`config.mk`:
```
export PLATFORM = ihp-sg13g2
export DESIGN_NAME = booth_r4_seq_mul
export DESIGN_NICKNAME = d
export VERILOG_FILES = /design/src/rtl/booth_r4_seq_mul.sv
export SDC_FILE = /design/constraint.sdc
export NUM_CORES = 1
export LEC_CHECK = 0
export BUFFER_PORTS_ARGS = -buffer_cell sg13g2_buf_2
export CAP_MARGIN = 10
export CORE_UTILIZATION = 40
export DETAILED_ROUTE_END_ITERATION = 16
export SLEW_MARGIN = 20
export SYNTH_ARGS = -nofsm -noshare
export SYNTH_HDL_FRONTEND = slang
export SYNTH_SLANG_ARGS = --single-unit
```
`constraint.sdc`:
```
create_clock -name clock -period 5.5 [get_ports clock]
set_input_delay 1.1 -clock clock [delete_from_list [all_inputs] [get_ports clock]]
set_output_delay 1.1 -clock clock [all_outputs]
set_load 0.02 [all_outputs]
```
`src/rtl/booth_r4_seq_mul.sv`:
```
// Iterative radix-4 Booth multiplier: one recoded digit per clock, signed or
// unsigned operands, full-width product returned as hi/lo words.
module booth_r4_seq_mul #(
  parameter int WIDTH = 32
) (
  input  logic             clock,
  input  logic             clear,
  input  logic             start,
  input  logic             is_signed,
  input  logic [WIDTH-1:0] multiplicand,
  input  logic [WIDTH-1:0] multiplier,
  output logic             busy,
  output logic             done,
  output logic [WIDTH-1:0] hi,
  output logic [WIDTH-1:0] lo
);

  localparam int DIGITS = WIDTH / 2 + 1;
  localparam int ACC_W  = 2 * WIDTH + 4;
  localparam int Q_W    = WIDTH + 3;
  localparam int CNT_W  = $clog2(DIGITS);

  typedef enum logic [1:0] {IDLE, RUN, DONE} state_t;

  state_t             state;
  logic [CNT_W-1:0]   cnt;
  logic [ACC_W-1:0]   m_reg;
  logic [Q_W-1:0]     q_reg;
  logic [ACC_W-1:0]   acc;

  logic [ACC_W-1:0]   m_ext;
  logic [Q_W-1:0]     q_ext;
  logic [ACC_W-1:0]   m_dbl;
  logic [ACC_W-1:0]   pp;
  logic [ACC_W-1:0]   acc_next;

  // m_reg is pre-shifted by 2i, so the partial product needs no barrel shifter.
  always_comb begin
    // NOTE: every always_comb output gets a default first so no path leaves it unassigned (no latch).
    pp       = '0;
    m_ext    = is_signed ? {{(ACC_W - WIDTH){multiplicand[WIDTH-1]}}, multiplicand}
                         : {{(ACC_W - WIDTH){1'b0}}, multiplicand};
    q_ext    = {{2{is_signed & multiplier[WIDTH-1]}}, multiplier, 1'b0};
    m_dbl    = {m_reg[ACC_W-2:0], 1'b0};
    unique case (q_reg[2:0])
      3'b001, 3'b010: pp = m_reg;
      3'b011:         pp = m_dbl;
      3'b100:         pp = -m_dbl;
      3'b101, 3'b110: pp = -m_reg;
      default:        pp = '0;
    endcase
    acc_next = acc + pp;
  end

  always_ff @(posedge clock) begin
    // NOTE: non-blocking assignments for all registered state so every flop samples pre-edge values.
    if (clear) begin
      state <= IDLE;
      cnt   <= '0;
      busy  <= 1'b0;
      done  <= 1'b0;
      hi    <= '0;
      lo    <= '0;
      m_reg <= '0;
      q_reg <= '0;
      acc   <= '0;
    end else begin
      done <= 1'b0;
      case (state)
        IDLE, DONE: begin
          if (start) begin
            m_reg <= m_ext;
            q_reg <= q_ext;
            acc   <= '0;
            cnt   <= '0;
            busy  <= 1'b1;
            state <= RUN;
          end else begin
            state <= IDLE;
          end
        end
        RUN: begin
          acc   <= acc_next;
          m_reg <= {m_reg[ACC_W-3:0], 2'b00};
          q_reg <= {2'b00, q_reg[Q_W-1:2]};
          cnt   <= cnt + 1'b1;
          if (cnt == CNT_W'(DIGITS - 1)) begin
            hi    <= acc_next[2*WIDTH-1:WIDTH];
            lo    <= acc_next[WIDTH-1:0];
            done  <= 1'b1;
            busy  <= 1'b0;
            state <= DONE;
          end
        end
        default: state <= IDLE;
      endcase
    end
  end

endmodule
```
==> results.sh, run 1 <==
export IMPL_cp_cell_sequence="nor3_1 -> nand4_1 -> buf_1 -> xor2_1 -> a221oi_1 -> xnor2_1 -> or4_1 -> or3_1 -> o21ai_1 -> o21ai_1 -> a21oi_1 -> nor4_1 -> or4_1 -> o21ai_1 -> a21o_2 -> a21o_1 -> a221oi_1 -> a221oi_1 -> o21ai_1 -> a21o_1 -> buf_1 -> xnor2_1 -> nand2_1 -> a221oi_1"
export IMPL_drv_slew=0
export IMPL_die_w_um=338
export IMPL_clock_sinks=235
export IMPL_hp_class="reg -> reg"
export IMPL_final_common_cell="a21oi_1"
export IMPL_busiest_layer="Metal2"
export IMPL_routedWlPerCell_um=27.0
export IMPL_netSwitchingPower_w=0.00113
export IMPL_drc=0
export IMPL_p_comb_share_pct=16.3
export IMPL_power_density_nw_per_um2=122
export IMPL_cts_tree="built"
export IMPL_min_from="hi[5]$_SDFFE_PP0P_"
export IMPL_postCtsSetupBuffers=0
export IMPL_use_metal4_pct=0.285
export IMPL_final_cell_mix="301 x a21oi_1, 295 x nor2_1, 295 x buf_1"
export IMPL_layout_nets=3235
export IMPL_ys_types=39
export IMPL_setup_violations_final=0
export IMPL_ant_nets=0
export IMPL_n_tap_cell=0
export IMPL_clockRootBuffer="buf_16"
export IMPL_crit_buf_inv=2
export IMPL_grt_pass1_wl_um=133000
export IMPL_die_h_um=338
export IMPL_critPathTopFamily="compound AO/OA/AOI/OAI gates"
export IMPL_grt_usage_pct=9.59
export IMPL_drv_fanout=0
export IMPL_cts_buffer_depth=3
export IMPL_max_cap_violations=0
export IMPL_crit_required_ns=5.63
export IMPL_rrSetupSlack_ns=0.43
export IMPL_vias=20740
export IMPL_portBuffers=133
export IMPL_start_util_pct=40.6
export IMPL_hpwl_um=68700
export IMPL_synth_seq_area_share_pct=31.4
export IMPL_die_area_um2=114000
export IMPL_grt_pass1_vias=20411
export IMPL_vias_per_cell=6.55
export IMPL_rsz0062_at_grt="no"
export IMPL_worst_r2r_path_depth=24
export IMPL_antenna_found_initial=0
export IMPL_layoutNonFillerInstCount=3168
export IMPL_min_period_over_period_pct=92.2
export IMPL_grt_overflow=0
export IMPL_power_leakage_nw=3270
export IMPL_tightest_slew_ns=0.504
export IMPL_synth_avg_cell_area_um2=12.8
export IMPL_cts_hold_buffers=0
export IMPL_synthToLayoutAreaGrowth_pct=9.67
export IMPL_max_freq_ghz=0.197
export IMPL_clkPwrFrac_pct=33.9
export IMPL_tns_ns=0
export IMPL_rr_startpoint="m_reg[6]$_SDFFE_PP0P_"
export IMPL_clk_latency_ns=0.28
export IMPL_finClkSkew_ns=0.0116
export IMPL_cp_slowest_cell="nand4_1"
export IMPL_cts_resized=0
export IMPL_min_to="hi[5]$_SDFFE_PP0P_"
export IMPL_wl_um=85500
export IMPL_arrival_ns=5.20
export IMPL_hold_violations=0
export IMPL_drive_above_1_share_pct=6.22
export IMPL_diodes=0
export IMPL_switching_share_pct=22.9
export IMPL_fin_crit_ns=5.07
export IMPL_io_pin_count=134
export IMPL_worstSetupPathType="reg -> reg"
export IMPL_ys_ff_latch=235
export IMPL_status="completed"
export IMPL_drt_first_pass_iters=5
export IMPL_holdPathStages=2
export IMPL_netlist_area_um2=36600
export IMPL_routabilityCongestion=0.528
export IMPL_path_max_fanout=8
export IMPL_end_kind="flop"
export IMPL_grt_max_degree=9
export IMPL_r2r_end="acc[62]$_SDFFE_PP0P_"
export IMPL_metal3_usage_pct=17.0
export IMPL_drt_iter0_drc=1376
export IMPL_pwr_share_seq_pct=49.8
export IMPL_rows=79
export IMPL_synthCells=2873
export IMPL_ir_worst_vdd_mv=3.60
export IMPL_dp_cells=3126
export IMPL_crit_path_max_incr_delay_ns=0.45
export IMPL_h_tree_depth=3
export IMPL_yosys_warnings=1
export IMPL_fill_cells=5667
export IMPL_core_area_um2=90200
export IMPL_start_kind="flop"
export IMPL_use_metal2_pct=21.4
export IMPL_intPower_w=0.00378
export IMPL_max_slew_margin_rel_pct=79.9
export IMPL_cts_buffers=39
export IMPL_clk_pin_slew_ns=0.02
## Yosys cell counts, drive strengths merged
cell,count,area share (%)
xor2,50,2.0
nor4,56,1.9
or4,20,0.79
inv,85,1.3
nand3,68,1.7
nor3,119,3.0
tiehi,1,0.020
mux2,25,1.2
a22oi,192,5.7
and4,17,0.67
a21oi,302,7.5
xnor2,101,4.0
and3,18,0.62
or2,39,0.97
nand4,40,1.2
a21o,61,2.1
nand3b,28,0.97
nand2,267,5.3
o21ai,164,4.1
buf,410,9.3
nor2,296,5.9
a221oi,75,3.0
dfrbpq,235,31
and2,63,1.6
nor2b,69,1.7
mux4,1,0.10
nand2b,52,1.3
or3,19,0.66
## cell families after synthesis
logic type / Yosys count / synth area share, %
AO/OA/AOI/OAI: 794 / 22.3
flip-flops: 235 / 31.4
XOR/XNOR: 151 / 5.98
buffers and inverters: 495 / 10.6
AND/OR/NAND/NOR: 1171 / 28.3
other: 1 / 0.0198
multiplexers: 26 / 1.34
## how the worst max path moves through the flow
stage	start	endpoint	cells past startpoint
after floorplan	m_reg[13]$_SDFFE_PP0P_	acc[62]$_SDFFE_PP0P_	28
after global placement	m_reg[6]$_SDFFE_PP0P_	acc[62]$_SDFFE_PP0P_	24
after detailed placement	m_reg[6]$_SDFFE_PP0P_	acc[62]$_SDFFE_PP0P_	24
after CTS	m_reg[6]$_SDFFE_PP0P_	acc[62]$_SDFFE_PP0P_	24
after global routing	m_reg[6]$_SDFFE_PP0P_	acc[62]$_SDFFE_PP0P_	24
final	m_reg[6]$_SDFFE_PP0P_	acc[62]$_SDFFE_PP0P_	24
## worst reg2reg max path, delay by kind of cell, from the launching register on
kind	cells	stage delay, ns
AO/OA/AOI/OAI	12	2.18
buffers and inverters	2	0.40
AND/OR/NAND/NOR	7	1.59
flip-flops	1	0.23
XOR/XNOR	3	0.50
## area by class of cell
cell class                      instances  area [um^2]  area share [%]
Inverter                               85          464            1.16
Clock buffer                           42         1910            4.74
Sequential cell                       235        11500            28.7
Tie cell                              235         1710            4.25
Timing Repair Buffer                  429         3360            8.36
Multi-Input combinational cell       2142        21200            52.8
## layer usage
| layer | up-vias | wire [um] |
|---|---|---|
| Metal5 | - | 134 |
| Metal4 | 20 | 4020 |
| Metal3 | 689 | 42000 |
| Metal2 | 9543 | 39300 |
| Metal1 | 10488 | - |
## power by group through the flow
| stage | Combinational (W) | Sequential [W] | Clock [W] |
|---|---|---|---|
| after detailed placement | 0.000781 | 0.00246 | 0 |
| final | 0.000799 | 0.00244 | 0.00167 |
| after global routing | 0.000880 | 0.00245 | 0.00175 |
| after CTS | 0.000785 | 0.00244 | 0.00169 |
| after global placement | 0.000766 | 0.00246 | 0 |
| after floorplan | 0.000639 | 0.00242 | 0 |
## metrics by stage
stage / total power [W] / worst slack (ns) / util, % / area, um^2 / hold slack [ns]
2_1_floorplan: 0.00306 / 1.81 / - / 38300 / 0.279
3_3_place_gp: 0.00322 / 0.824 / 42.4 / 38300 / 0.283
3_5_place_dp: 0.00324 / 0.603 / 42.4 / 38300 / 0.289
4_1_cts: 0.00492 / 0.580 / 44.6 / 40200 / 0.294
5_1_grt: 0.00508 / 0.0513 / 44.6 / 40200 / 0.304
6_report: 0.00491 / 0.430 / 44.6 / 40200 / 0.290
(Power assumes the default switching activity.)
==> inputs of run 2 (changes only) <==
Settings changed: CELL_PAD_IN_SITES_DETAIL_PLACEMENT set to 1, CELL_PAD_IN_SITES_GLOBAL_PLACEMENT set to 1, CORE_ASPECT_RATIO set to 1.25, CORE_UTILIZATION 40 to 52, PLACE_DENSITY_LB_ADDON set to 0.1.
==> results.sh, run 2 (same netlist as run 1, synthesis figures left out) <==
export IMPL_placed_area_um2=38300
export IMPL_rows=78
export IMPL_grt_usage_pct=13.0
export IMPL_fin_crit_ns=4.92
export IMPL_max_slew_margin_rel_pct=79.6
export IMPL_grt_overflow=0
export IMPL_tightest_slew_ns=0.512
export IMPL_crit_required_ns=5.64
export IMPL_rsz0062_at_grt="no"
export IMPL_drive_above_1_share_pct=6.23
export IMPL_cp_slowest_cell="a21oi_1"
export IMPL_hp_class="reg -> reg"
export IMPL_max_cap_violations=0
export IMPL_metal3_wirelength_um=42300
export IMPL_vias_per_cell=6.61
export IMPL_clk_latency_ns=0.27
export IMPL_wl_um=91700
export IMPL_clockRootBuffer="buf_16"
export IMPL_pre_cts_slack_ns=0.616
export IMPL_drv_fanout=0
export IMPL_portBuffers=133
export IMPL_grt_max_degree=9
export IMPL_routedWlPerCell_um=28.9
export IMPL_ant_nets=0
export IMPL_vias=20987
export IMPL_wl_metal2_um=45500
export IMPL_end_kind="flop"
export IMPL_layout_nets=3243
export IMPL_io_pin_count=134
export IMPL_min_period_over_period_pct=89.5
export IMPL_crit_path_max_incr_delay_ns=0.34
export IMPL_cts_hold_buffers=0
export IMPL_drt_first_pass_iters=5
export IMPL_worstSetupPathType="reg -> reg"
export IMPL_drv_slew=0
export IMPL_drc=0
export IMPL_postCtsSetupBuffers=0
export IMPL_tns_ns=0
export IMPL_die_area_um2=90400
export IMPL_h_tree_depth=3
export IMPL_start_kind="flop"
export IMPL_clk_pin_slew_ns=0.02
export IMPL_crit_buf_inv=6
export IMPL_die_w_um=272
export IMPL_max_freq_ghz=0.203
export IMPL_critPathTopFamily="simple AND/OR/NAND/NOR gates"
export IMPL_antenna_found_initial=0
export IMPL_power_leakage_nw=1690
export IMPL_dr_wl_metal4_um=3880
export IMPL_die_h_um=332
export IMPL_status="completed"
export IMPL_setup_violations_final=0
export IMPL_cts_resized=0
export IMPL_final_cell_mix="302 x buf_1, 301 x a21oi_1, 295 x nor2_1"
export IMPL_path_max_fanout=8
export IMPL_ir_worst_vdd_mv=2.12
export IMPL_finClkSkew_ns=0.00815
export IMPL_start_util_pct=52.4
export IMPL_drt_iter0_drc=1374
export IMPL_synthToLayoutAreaGrowth_pct=9.83
export IMPL_fin_area_um2=40200
export IMPL_power_density_nw_per_um2=122
export IMPL_core_area_um2=69900
export IMPL_hold_violations=0
export IMPL_final_common_cell="buf_1"
export IMPL_grt_pass1_wl_um=144000
export IMPL_clock_sinks=235
export IMPL_routabilityCongestion=0.540
export IMPL_arrival_ns=5.06
export IMPL_cts_buffer_depth=3
export IMPL_hpwl_um=73300
export IMPL_cts_buffers=39
export IMPL_diodes=0
export IMPL_cp_common_cell="buf_1"
export IMPL_cts_tree="built"
export IMPL_fin_util_pct=57.5
export IMPL_n_tap_cell=0
export IMPL_grt_pass1_vias=21421
export IMPL_setup_ws_ns=0.577
## run 2: cell types whose count changed in the layout (fill, tap and decap cells not counted), sizes merged
cell / previous run / this run
buf: 471 / 479
## run 2: path summary, 6_finish.rpt
| path | start | to | slack [ns] | cells after the start |
|---|---|---|---|---|
| setup / recovery | m_reg[0]$_SDFFE_PP0P_ | hi[31]$_SDFFE_PP0P_ | 0.58 | 25 |
| hold / removal | lo[31]$_SDFFE_PP0P_ | lo[31]$_SDFFE_PP0P_ | 0.29 | 2 |
| hold reg to reg | lo[31]$_SDFFE_PP0P_ | lo[31]$_SDFFE_PP0P_ | 0.29 | 2 |
| setup reg to reg | m_reg[0]$_SDFFE_PP0P_ | hi[31]$_SDFFE_PP0P_ | 0.58 | 25 |
## run 2: layout make-up
class	instances	area (um^2)
fill	5104	29700
multi-input combinational	2142	21200
sequential	235	11500
timing repair buffer	437	3420
clock buffer	42	1910
tie	235	1710
inverter	85	464
## run 2: where the power goes
group	switching, W	internal, W
Clock	0.000553	0.00111
Combinational	0.000542	0.000274
Sequential	0.0000504	0.00240
## run 2: stage by stage
stage | power [W] | hold WS, ns | cells
after floorplan | 0.00306 | 0.279 | 3107
after global placement | 0.00322 | 0.282 | 3131
after detailed placement | 0.00326 | 0.289 | 3131
after CTS | 0.00492 | 0.296 | 3173
after global routing | 0.00509 | 0.315 | 3176
final | 0.00493 | 0.293 | 3176
## run 2: worst min-delay path, delay by kind of cell (launching register included)
| kind | cells | cell delay (ns) |
|---|---|---|
| compound gates | 1 | 0.05 |
| simple gates | 1 | 0.03 |
| flops | 1 | 0.17 |
## run 2: per-layer routing
metal	GRT usage [%]	vias up	part of all wire (%)
Metal5	0	-	0.068
Metal4	0.438	6	4.2
Metal3	21.4	613	46
Metal2	30.7	9866	50
Metal1	-	10502	-
==> inputs of run 3 (changes only) <==
Settings changed: ABC_AREA set to 1, CORE_UTILIZATION 52 to 51.
==> results.sh, run 3 <==
export IMPL_status="completed"
export IMPL_portBuffers=133
export IMPL_hp_class="reg -> reg"
export IMPL_clockRootBuffer="buf_8"
export IMPL_drc=0
export IMPL_drv_slew=0
export IMPL_synth_top_area_cell="dfrbpq_1"
export IMPL_h_tree_depth=3
export IMPL_fin_crit_ns=5.44
export IMPL_finClkSkew_ns=0.0127
export IMPL_max_freq_ghz=0.184
export IMPL_final_common_cell="nand2_1"
export IMPL_rows=69
export IMPL_path_max_fanout=5
export IMPL_hpwl_um=49500
export IMPL_ys_ff_latch=235
export IMPL_clock_sinks=235
export IMPL_crit_path_max_incr_delay_ns=0.20
export IMPL_routabilityCongestion=0.507
export IMPL_max_cap_violations=0
export IMPL_synthMostInstantiatedCell="nand2_1"
export IMPL_routedWlPerCell_um=24.6
export IMPL_dp_cells=2486
export IMPL_vias=15088
export IMPL_antenna_found_initial=0
export IMPL_grt_usage_pct=11.1
export IMPL_synth_avg_cell_area_um2=13.2
export IMPL_core_area_um2=54800
export IMPL_hold_violations=0
export IMPL_cp_common_cell="nor2_2"
export IMPL_vias_per_cell=5.82
export IMPL_netlist_area_um2=28400
export IMPL_setup_violations_final=0
export IMPL_die_w_um=246
export IMPL_ys_types=36
export IMPL_final_cell_mix="498 x nand2_1, 235 x tiehi, 232 x dfrbpq_1"
export IMPL_n_tap_cell=0
export IMPL_power_density_nw_per_um2=135
export IMPL_cts_hold_buffers=0
export IMPL_finalPower_w=0.00444
export IMPL_drt_iter0_drc=976
export IMPL_synthCells=2155
export IMPL_power_leakage_nw=1230
export IMPL_cts_buffers=39
export IMPL_start_kind="flop"
export IMPL_crit_required_ns=5.68
export IMPL_layoutNonFillerInstCount=2591
export IMPL_worstSetupPathType="reg -> reg"
export IMPL_io_pin_count=134
export IMPL_yosys_warnings=1
export IMPL_synthToLayoutAreaGrowth_pct=15.7
export IMPL_tightest_slew_ns=0.589
export IMPL_diodes=0
export IMPL_grt_max_degree=9
export IMPL_metal3_wirelength_um=24400
export IMPL_synth_top_cell_area_share_pct=40.6
export IMPL_drt_first_pass_iters=5
export IMPL_end_kind="flop"
export IMPL_die_area_um2=73400
export IMPL_ys_top_cells_by_area="dfrbpq_1 41%, nand2_1 13%, nor2_1 6.0%, a221oi_1 5.4%, a21oi_1 4.8%"
export IMPL_cts_tree="built"
export IMPL_drive_above_1_share_pct=10.0
export IMPL_max_slew_margin_rel_pct=76.5
export IMPL_layout_nets=2658
export IMPL_rrSetupSlack_ns=0.06
export IMPL_grt_pass1_vias=15136
export IMPL_clk_pin_slew_ns=0.03
export IMPL_dr_wl_metal4_um=2020
export IMPL_min_period_over_period_pct=99.0
export IMPL_wl_um=63800
export IMPL_arrival_ns=5.62
export IMPL_ant_nets=0
export IMPL_cts_buffer_depth=3
export IMPL_grt_overflow=0
export IMPL_die_h_um=299
export IMPL_clk_latency_ns=0.31
export IMPL_cp_slowest_cell="nand4_1"
export IMPL_rsz0062_at_grt="yes"
export IMPL_grt_pass1_wl_um=99400
export IMPL_drv_fanout=0
export IMPL_ir_worst_vdd_mv=4.96
export IMPL_wl_metal2_um=37300
export IMPL_synth_common_cells="517 x nand2_1, 235 x dfrbpq_1, 234 x nor2_1, 198 x inv_1, 151 x a21oi_1"
export IMPL_ys_flop_type="dfrbpq_1"
export IMPL_start_util_pct=51.7
export IMPL_synth_seq_area_share_pct=40.6
-- run 3: area by class of cell --
| cell class | instances | area [um^2] |
|---|---|---|
| fillers | 4037 | 22000 |
| multi-input cells | 1531 | 14000 |
| flip-flops and latches | 235 | 11500 |
| repair buffers | 341 | 2730 |
| clock buffers | 42 | 1710 |
| tie cells | 235 | 1710 |
| inverters | 207 | 1150 |
-- run 3: per-stage QoR --
step	utilization (%)	cell area [um^2]	hold WS (ns)	setup TNS [ns]	setup WS (ns)
floorplan	-	30100	0.276	0	0.658
global placement	55.6	30500	0.287	0	0.205
detailed placement	55.6	30500	0.289	-0.988	-0.213
CTS	58.8	32200	0.299	0	0.0536
global route	59.8	32800	0.316	-4.20	-0.380
finish	59.8	32800	0.294	0	0.0566
-- run 3: cell families (layout without fill, tap and decap cells) --
logic type	count (synthesis)	in the layout	synth area share [%]
simple gates	1010	1010	28.0
flops	235	235	40.6
other cells	1	235	0.0256
compound gates	424	424	15.9
buf+inv	388	590	10.4
xor+xnor	97	97	4.96
-- run 3: critical path, delay by kind of cell (launching register included) --
family / cells / cell delay [ns]
simple gates: 38 / 4.37
buf+inv: 6 / 0.55
flops: 1 / 0.19
xor+xnor: 1 / 0.11
compound gates: 1 / 0.07
-- run 3: layer usage --
| layer | part of all wire, % | global-route usage (%) |
|---|---|---|
| Metal5 | 0.014 | 0 |
| Metal4 | 3.2 | 0.113 |
| Metal3 | 38 | 15.2 |
| Metal2 | 59 | 31.0 |
-- run 3: worst paths after layout --
path | start | to | cells after the start
setup / recovery | m_reg[1]$_SDFFE_PP0P_ | acc[62]$_SDFFE_PP0P_ | 46
hold / removal | hi[18]$_SDFFE_PP0P_ | hi[18]$_SDFFE_PP0P_ | 2
setup reg to reg | m_reg[1]$_SDFFE_PP0P_ | acc[62]$_SDFFE_PP0P_ | 46
hold reg to reg | hi[18]$_SDFFE_PP0P_ | hi[18]$_SDFFE_PP0P_ | 2
-- run 3: power by group --
part,switching (W),internal (W)
sequential,0.0000400,0.00239
combinational,0.000313,0.000164
clock,0.000538,0.000990
-- run 3: timing repair --
item                                    in CTS  in global routing
endpoints found under the setup margin       9                 27
gates cloned                                 0                  0
setup buffers                                4                 60
pin swaps                                    3                 37
gates resized for setup                      0                 38
